<file path="config.mk">
export PLATFORM = asap7
export DESIGN_NAME = seg_display_ctrl_flat
export DESIGN_NICKNAME = d
export VERILOG_FILES = /design/src/rtl/seg_display_if.sv /design/src/rtl/seg_display_ctrl.sv /design/src/flat_wrapper.sv
export SDC_FILE = /design/constraint.sdc
export NUM_CORES = 1
export LEC_CHECK = 0
export ABC_AREA = 1
export BUFFER_PORTS_ARGS = -buffer_cell BUFx2_ASAP7_75t_R
export CAP_MARGIN = 40
export CORE_UTILIZATION = 65
export CORNER = TC
export DETAILED_ROUTE_END_ITERATION = 8
export PLACE_DENSITY = 0.87
export SKIP_CTS_REPAIR_TIMING = 1
export SLEW_MARGIN = 10
export SYNTH_ARGS = -nofsm -noshare
export SYNTH_HDL_FRONTEND = slang
export SYNTH_SLANG_ARGS = --single-unit
export TNS_END_PERCENT = 10
</file>
<file path="constraint.sdc">
# times in ps, capacitances in fF
create_clock -name clk -period 740 [get_ports clk]
set_clock_uncertainty 5 [all_clocks]
set_input_delay 74 -clock clk [delete_from_list [all_inputs] [get_ports clk]]
set_output_delay 74 -clock clk [all_outputs]
set_load 1 [all_outputs]
</file>
<file path="src/rtl/seg_display_if.sv">
`default_nettype none
// ============================================================================
// Module   : seg_display_if
// Purpose  : Handshake/data bundle between the control FSM and the
//            7-segment display controller.
// Signals  : load, value, lz_blank, blink_mask  (master -> slave)
//            busy, done, seg_out                (slave  -> master)
// Revision : 1.0 - initial release
// ============================================================================
interface seg_display_if #(
  parameter int DIGITS = 4,
  parameter int WIDTH  = 14
);
  logic                  load;
  logic [WIDTH-1:0]      value;
  logic                  lz_blank;
  logic [DIGITS-1:0]     blink_mask;
  logic                  busy;
  logic                  done;
  logic [7*DIGITS-1:0]   seg_out;

  modport master (
    output load, value, lz_blank, blink_mask,
    input  busy, done, seg_out
  );

  modport slave (
    input  load, value, lz_blank, blink_mask,
    output busy, done, seg_out
  );
endinterface
`default_nettype wire

</file>
<file path="src/rtl/seg_display_ctrl.sv">
`default_nettype none
// ============================================================================
// Module   : seg_display_ctrl
// Purpose  : Multi-digit active-low 7-segment controller. A binary value is
//            accepted on load (when not busy), converted to BCD one bit per
//            clock (shift-add-3), then shown with leading-zero blanking,
//            overflow dashes and per-digit blinking.
// Ports    : clk  - system clock (rising edge)
//            rst  - asynchronous active-high reset
//            bus  - seg_display_if.slave: load/value/lz_blank/blink_mask in,
//                   busy/done/seg_out out (digit i at seg_out[7*i+6:7*i],
//                   bit 7*i+6 = segment a ... bit 7*i = segment g)
// Revision : 1.0 - initial release
// ============================================================================
module seg_display_ctrl #(
  parameter int DIGITS    = 4,
  parameter int WIDTH     = 14,
  parameter int BLINK_DIV = 25000000
) (
  input  wire logic     clk,
  input  wire logic     rst,
  seg_display_if.slave  bus
);

  localparam int c_CNT_W   = $clog2(WIDTH);
  localparam int c_BLINK_W = $clog2(BLINK_DIV);
  localparam int c_BCD_W   = 4 * DIGITS;

  localparam logic [c_CNT_W-1:0]   c_LAST_STEP  = c_CNT_W'(WIDTH - 1);
  localparam logic [c_BLINK_W-1:0] c_BLINK_LAST = c_BLINK_W'(BLINK_DIV - 1);

  localparam logic [6:0] c_SEG_DASH  = 7'b1111110;
  localparam logic [6:0] c_SEG_BLANK = 7'b1111111;

  function automatic logic [63:0] pow10(input int n);
    logic [63:0] r;
    r = 64'd1;
    for (int k = 0; k < n; k++) r = r * 64'd10;
    return r;
  endfunction

  // Largest value that fits in DIGITS decimal digits.
  localparam logic [63:0] c_MAX_VAL = pow10(DIGITS) - 64'd1;

  function automatic logic [6:0] seg_decode(input logic [3:0] nib);
    case (nib)
      4'd0:    seg_decode = 7'b0000001;
      4'd1:    seg_decode = 7'b1001111;
      4'd2:    seg_decode = 7'b0010010;
      4'd3:    seg_decode = 7'b0000110;
      4'd4:    seg_decode = 7'b1001100;
      4'd5:    seg_decode = 7'b0100100;
      4'd6:    seg_decode = 7'b0100000;
      4'd7:    seg_decode = 7'b0001111;
      4'd8:    seg_decode = 7'b0000000;
      4'd9:    seg_decode = 7'b0000100;
      default: seg_decode = c_SEG_BLANK;
    endcase
  endfunction

  typedef enum logic [0:0] {
    ST_IDLE = 1'b0,
    ST_CONV = 1'b1
  } state_t;

  state_t                 r_state;
  logic                   r_busy;
  logic [c_CNT_W-1:0]     r_step;
  logic [WIDTH-1:0]       r_bin;
  logic [c_BCD_W-1:0]     r_bcd;
  logic                   r_ovf;

  logic [c_BCD_W-1:0]     r_disp_bcd;
  logic                   r_disp_ovf;
  logic                   r_empty;
  logic                   r_committed;   // commit happened on the previous edge
  logic                   r_done;
  logic [7*DIGITS-1:0]    r_seg;

  logic [c_BLINK_W-1:0]   r_blink_cnt;
  logic                   r_blink_phase;

  logic [c_BCD_W-1:0]     w_adj;
  logic [c_BCD_W-1:0]     w_next_bcd;
  logic [WIDTH-1:0]       w_next_bin;
  logic                   w_ovf_in;
  logic                   w_zero_run;
  logic [6:0]             w_digit;
  logic [7*DIGITS-1:0]    w_seg_next;

  assign w_ovf_in = ({{(64-WIDTH){1'b0}}, bus.value} > c_MAX_VAL);

  // One double-dabble step: correct nibbles >= 5, then shift {bcd, bin}.
  always_comb begin
    w_adj = r_bcd;
    for (int i = 0; i < DIGITS; i++) begin
      if (r_bcd[4*i +: 4] >= 4'd5) w_adj[4*i +: 4] = r_bcd[4*i +: 4] + 4'd3;
    end
    w_next_bcd = {w_adj[c_BCD_W-2:0], r_bin[WIDTH-1]};
    w_next_bin = {r_bin[WIDTH-2:0], 1'b0};
  end

  // Per-digit output selection. Scanning from the top digit down,
  // w_zero_run stays set while this and every higher digit is zero.
  always_comb begin
    w_seg_next = '1;
    w_zero_run = 1'b1;
    w_digit    = c_SEG_BLANK;
    for (int i = DIGITS - 1; i >= 0; i--) begin
      w_zero_run = w_zero_run & (r_disp_bcd[4*i +: 4] == 4'd0);
      if (r_empty)                                w_digit = c_SEG_BLANK;
      else if (r_disp_ovf)                        w_digit = c_SEG_DASH;
      else if (bus.lz_blank && (i > 0) && w_zero_run) w_digit = c_SEG_BLANK;
      else                                        w_digit = seg_decode(r_disp_bcd[4*i +: 4]);
      // Blinking also hides dashes, so it is applied on top of the above.
      if (!r_empty && bus.blink_mask[i] && r_blink_phase) w_digit = c_SEG_BLANK;
      w_seg_next[7*i +: 7] = w_digit;
    end
  end

  always_ff @(posedge clk or posedge rst) begin
    if (rst) begin
      r_state       <= ST_IDLE;
      r_busy        <= 1'b0;
      r_step        <= '0;
      r_bin         <= '0;
      r_bcd         <= '0;
      r_ovf         <= 1'b0;
      r_disp_bcd    <= '0;
      r_disp_ovf    <= 1'b0;
      r_empty       <= 1'b1;
      r_committed   <= 1'b0;
      r_done        <= 1'b0;
      r_seg         <= '1;
      r_blink_cnt   <= '0;
      r_blink_phase <= 1'b0;
    end else begin
      r_committed <= 1'b0;
      case (r_state)
        ST_IDLE: begin
          if (bus.load) begin
            r_bin   <= bus.value;
            r_ovf   <= w_ovf_in;
            r_bcd   <= '0;
            r_step  <= '0;
            r_busy  <= 1'b1;
            r_state <= ST_CONV;
          end
        end
        ST_CONV: begin
          r_bcd  <= w_next_bcd;
          r_bin  <= w_next_bin;
          r_step <= r_step + 1'b1;
          if (r_step == c_LAST_STEP) begin
            r_disp_bcd  <= w_next_bcd;
            r_disp_ovf  <= r_ovf;
            r_empty     <= 1'b0;
            r_committed <= 1'b1;
            r_busy      <= 1'b0;
            r_state     <= ST_IDLE;
          end
        end
        default: begin
          r_state <= ST_IDLE;
          r_busy  <= 1'b0;
        end
      endcase

      // done is aligned with the first seg_out update after a commit.
      r_done <= r_committed;
      r_seg  <= w_seg_next;

      if (r_blink_cnt == c_BLINK_LAST) begin
        r_blink_cnt   <= '0;
        r_blink_phase <= ~r_blink_phase;
      end else begin
        r_blink_cnt <= r_blink_cnt + 1'b1;
      end
    end
  end

  assign bus.busy    = r_busy;
  assign bus.done    = r_done;
  assign bus.seg_out = r_seg;

endmodule
`default_nettype wire

</file>
<file path="src/flat_wrapper.sv">
// flat-port wrapper written by rule: the top's interface ports become plain ports
module seg_display_ctrl_flat 
#(
  parameter int DIGITS    = 4,
  parameter int WIDTH     = 14,
  parameter int BLINK_DIV = 25000000
)
  (clk, rst, bus_load, bus_value, bus_lz_blank, bus_blink_mask, bus_busy, bus_done, bus_seg_out);
  seg_display_if #(.DIGITS(DIGITS), .WIDTH(WIDTH)) bus_i ();
  input  wire logic clk;
  input  wire logic rst;
  input wire logic [$bits(bus_i.load)-1:0] bus_load;
  input wire logic [$bits(bus_i.value)-1:0] bus_value;
  input wire logic [$bits(bus_i.lz_blank)-1:0] bus_lz_blank;
  input wire logic [$bits(bus_i.blink_mask)-1:0] bus_blink_mask;
  output wire logic [$bits(bus_i.busy)-1:0] bus_busy;
  output wire logic [$bits(bus_i.done)-1:0] bus_done;
  output wire logic [$bits(bus_i.seg_out)-1:0] bus_seg_out;
  assign bus_i.load = bus_load;
  assign bus_i.value = bus_value;
  assign bus_i.lz_blank = bus_lz_blank;
  assign bus_i.blink_mask = bus_blink_mask;
  assign bus_busy = bus_i.busy;
  assign bus_done = bus_i.done;
  assign bus_seg_out = bus_i.seg_out;
  seg_display_ctrl #(.DIGITS(DIGITS), .WIDTH(WIDTH), .BLINK_DIV(BLINK_DIV)) u_core (.clk(clk), .rst(rst), .bus(bus_i));
endmodule
</file>
* After elaboration in Yosys (flattened, before gate mapping) *
Memories as Yosys holds them, arrays and structs flattened.
Cells that the tools add are included.

word-level totals
  logic and storage cells = 89
  input bits = 22
  memories kept = 4
  bits in read-only memories = 448
  flip-flop bits (word level) = 111
  output and inout port bits = 30

cells by class
  reduce and logical (&&, ||, !) cells = 18
  muxes and demuxes = 34
  magnitude comparators = 5
  equality and inequality tests = 4
  bitwise gates (word level) = 4
  $add $sub $neg = 6

memory list
  name             depth  width  read ports  clocked after Yosys merged registers in  write ports  line                    source
  (no name shown)  16     7      1           0                                        0            seg_display_ctrl.sv:46  case (nib)
  (no name shown)  16     7      1           0                                        0            seg_display_ctrl.sv:46
  (no name shown)  16     7      1           0                                        0            seg_display_ctrl.sv:46
  (no name shown)  16     7      1           0                                        0            seg_display_ctrl.sv:46

operator list
  operator                 count
  $mux W7                  15
  $pmux W16 S2             1
  $pmux W14 S2             1
  $add A25 B1 Y25 const B  1
  $eq A25 B25 Y1 const B   1
  $mux W25                 1
  $ge A4 B3 Y1 const B     4
  $mux W16                 1
  $mux W4                  4
  $gt A14 B14 Y1 const B   1
  $mux W14                 1
  $add A4 B2 Y4 const B    3
  $logic_not A4 Y1         3
  $logic_and A1 B1 Y1      11
  $pmux W4 S2              1
  $mux W1                  6
  $reduce_and A2 Y1        3
  $add A4 B1 Y4 const B    1
  $eq A4 B4 Y1 const B     1
  $ne A2 B2 Y1 const B     2
  $pmux W1 S2              2
  $add A3 B2 Y3 const B    1
  $mux W3                  1
  $and A1 B1 Y1            2
  other kinds (2)          3

* Depth between registers and ports, before layout *
  word-level depth = 8
  mapped depth = 8
  gate-level depth less buffers = 7

* Worst setup path before layout *
No wires, ideal clock.

  path kind = flip-flop to flip-flop
  from = reg u_core.r_blink_cnt[10]
  to = reg u_core.r_blink_phase
  setup time = 27.4 ps
  stages on the path, launching flop included = 7
  arrival time = 210.8 ps
  path slack = 496.8 ps
  cell sequence = DFFASRHQNx1 > INVx1 > NOR2x1 > NAND2x1 > NOR3x2 > NAND3x2 > XOR2x1

between the ends
  longest elaborated chain between the ends = 1

RTL lines
  item                      line                     source
  start: declaration        seg_display_ctrl.sv:80   logic [c_BLINK_W-1:0] r_blink_cnt;
  start signal: assignment  seg_display_ctrl.sv:177  r_blink_cnt <= r_blink_cnt + 1'b1;
  $eq A25 B25 Y1            seg_display_ctrl.sv:173  if (r_blink_cnt == c_BLINK_LAST) begin
  end signal: assignment    seg_display_ctrl.sv:175  r_blink_phase <= ~r_blink_phase;
  end: declaration          seg_display_ctrl.sv:81   logic r_blink_phase;

Every way passes these cells.
A chain may end at the register's enable or synchronous reset.

* Worst setup path after layout *
  from = reg u_core.r_state
  to = reg u_core.r_bcd[1]

between the ends
  longest elaborated chain between the ends = 2
  elaborated cells on any way between the ends = 3
  those cells by class = eq/ne (1); mux (1); bitwise (1)

RTL lines
  item                                          line                     source
  start: declaration                            seg_display_ctrl.sv:66   state_t r_state;
  start signal: assignment                      seg_display_ctrl.sv:123  r_state <= ST_IDLE;
  start signal: assignment                      seg_display_ctrl.sv:147  r_state <= ST_CONV;
  start signal: assignment                      seg_display_ctrl.sv:160  r_state <= ST_IDLE;
  $not A1 Y1 (no source line)                   --
  $pmux W16 S2 or $ne A2 B2 Y1 (tied branches)  --
  end signal: assignment                        seg_display_ctrl.sv:151  r_bcd <= w_next_bcd;
  end: declaration                              seg_display_ctrl.sv:70   logic [c_BCD_W-1:0] r_bcd;

Several ways; a longest one is shown, not always the timed one.

==> results.ini <==
[timing]
period_needed_ps=507
worst_slack_ps=233
tns_ps=0
rsz0062_at_grt=no
setup_violations=0
relSlewSlack=0.443
worstMarginPinSlew_ps=178
fin_crit_sh=0.685
hold_violations=0
fmax_mhz=1970
drv_slew=0

[place]
dp.cells=863
dp_slack_ps=243
place.gp.congestion=0.553
dpl-instance-area_um2=100
port_buffers=51
post-dp-hpwl_mm=1.14

[yosys]
async_reset_ff_frac=1.00
syn_area_um2=90.8
avgSynthCellArea_um2=0.143
yosysWarningCount=1
synthDominantCellAreaShare=0.464
synthTopCellsByArea=DFFASRHQNx1 46%, NOR2x1 7.1%, INVx1 5.7%
yosysUniqueCellTypes=36
synth_top_cell_by_area=DFFASRHQNx1
synthFlopType=DFFASRHQNx1
ys_ff_latch=111
yosysSeqAreaShare=0.464
netlist_instances=633

[floorplanning]
die_x_um=13.8
initial_core_util=0.664
num_rows=43
ios=52
core_area_um2=137
die_area_um2=191
die_h_um=13.8

[finish]
diodes=0
syn2layout_area_growth_pct=12.8
drive_gt1_frac=0.214
final_cells=880
multi_input_area_um2=41.4
seq_area_um2=42.1
final_area_um2=102
nFillCells=675
fin_nets=811

[global_routing]
grt.total_usage=0.0951
grt_pass1_vias=5339
gr-total-overflow=0
grt_pass1_wl_mm=2.42
grt_max_degree=58

[clock_network]
cts_tree=done
ctsRootBufferMaster=BUFx4
clock_latency_ps=68
clockBufferDepth=2
numCtsBuffers=9
cts.clk_slew.worst_paths_ps=30
h-tree-depth=3
cts.sinks=111

[critical_path]
rr_startpoint=u_core.r_state
crit_end=u_core.r_bcd[1]
rr_worst_depth=4
path_depth=4
crit_slowest_cell=DFFASRHQNx1
critPathCaptureType=flip-flop
cp_data_arrival_time_ps=548
crit_buf_inv=2
path_cells=INVx1 > NOR2x1 > INVx1 > OAI22x1
critPathLaunchType=flip-flop
crit_fanout=22
critical_path.max_stage_delay_ps=133
rr_endpoint=u_core.r_bcd[1]
cp_common_cell=INVx1
worst-setup-path-type=flip-flop to flip-flop
cp_top_family=buffers and inverters
ff2ff_setup_slack_ps=233
cp.required_ps=781
critPathLaunch=u_core.r_state

[worst_hold_path]
hp-class=input pin to async pin

[route]
drtPass1Iterations=3
drc=0
drt_iter0_drc=97
routed_wl_mm=1.42
routed_via_density=6.41
vias=5637
antenna_left=0
wl_per_cell_um=1.61

[status]
status=completed

[flow_run]
maxCapViolations=0

[power]
powerDensity_nw_per_um2=7270
power_leakage_uw=0.0644
peakVddDrop_uv=2420

==> worst min-delay path by stage <==
| stage | cells past startpoint | to | from | slack, ps |
|---|---|---|---|---|
| 2_1_floorplan | 1 | u_core.bus.done | u_core.r_committed | 42 |
| 6_report | 2 | u_core.r_bin[7] | rst | 6 |
| 3_3_place_gp | 1 | u_core.bus.done | u_core.r_committed | 44 |
| 5_1_grt | 2 | u_core.r_bin[7] | rst | 3 |
| 4_1_cts | 2 | u_core.r_bin[0] | bus_value[0] | 15 |
| 3_5_place_dp | 1 | u_core.bus.done | u_core.r_committed | 44 |
==> cells by family after synthesis <==
| kind of cell | count (synthesis) | synth area share |
|---|---|---|
| and+or+nand+nor | 222 | 0.253 |
| AOI/OAI and AO/OA | 139 | 0.167 |
| xor gates and xnor gates | 20 | 0.0357 |
| other | 1 | 0.000482 |
| DFF | 111 | 0.464 |
| buffers and inverters | 140 | 0.0803 |
==> report_power, final <==
| group | internal [µW] | switching (µW) |
|---|---|---|
| clock network | 40.3 | 56.6 |
| logic | 165 | 186 |
| registers | 247 | 50.6 |
==> layer usage <==
metal | wire [µm] | global-route usage | up-vias
M5 | 27 | 0.0198 | 0
M3 | 729 | 0.197 | 347
M1 | - | - | 2189
M7 | 0 | 0 | -
M2 | 505 | 0.216 | 3069
M4 | 158 | 0.0342 | 32
M6 | 0 | 0 | 0
==> placed cells by master (no fill, tap or decap), types with 2 or more instances in the layout <==
master	netlist	routed
INVx1	118	117
DFFASRHQNx1	111	111
TIEHIx1	1	111
NOR2x1	74	74
BUFx2	10	52
NAND2x1	48	48
AO21x1	41	41
OA21x2	28	28
OAI21x1	26	26
AND2x2	22	22
AO22x1	17	17
XOR2x2	17	17
AOI21x1	16	16
NOR2x2	12	12
OR3x1	12	12
NAND3x1	12	12
AND3x1	11	11
BUFx4	0	9
OAI22x1	8	8
NAND2x2	8	8
AND4x1	7	7
OR4x1	5	5
NOR3x1	4	4
INVx4	1	3
NAND3x2	3	3
NOR3x2	2	2
INVx2	2	2
BUFx8	0	2
==> per-stage QoR <==
stage	hold WS (ps)	total power (µW)	utilization
after CTS	14.6	746	0.746
after global routing	2.53	773	0.749
after floorplan	41.6	602	-
after global placement	43.7	642	0.733
final	6.15	745	0.749
after detailed placement	43.9	653	0.733
==> cells in the mapped netlist, types with 8 or more instances <==
master	n
AOI21x1	16
NAND2x2	8
XOR2x2	17
NOR2x2	12
OR3x1	12
DFFASRHQNx1	111
AND2x2	22
BUFx2	10
NAND2x1	48
OAI21x1	26
NOR2x1	74
OAI22x1	8
AO21x1	41
AND3x1	11
OA21x2	28
INVx1	118
AO22x1	17
NAND3x1	12
==> sequential cells by signal (all words and copies together), names as in the netlist <==
name	count
u_core.bus.seg_out	28
u_core.r_blink_cnt	25
u_core.r_bcd	16
u_core.r_disp_bcd	16
u_core.r_bin	14
u_core.r_step	4
u_core.bus.busy	1
u_core.bus.done	1
u_core.r_blink_phase	1
u_core.r_committed	1
u_core.r_disp_ovf	1
u_core.r_empty	1
u_core.r_ovf	1
u_core.r_state	1
==> layout make-up <==
| type | count | area share |
|---|---|---|
| tie | 111 | 0.0474 |
| clock inverter | 3 | 0.00285 |
| clock buffer | 13 | 0.0151 |
| inverter | 121 | 0.0527 |
| tap | 86 | 0.0245 |
| sequential | 111 | 0.411 |
| multi-input combinational | 381 | 0.404 |
| timing repair buffer | 54 | 0.0428 |
No activity file was read; power rests on OpenSTA's default activity.
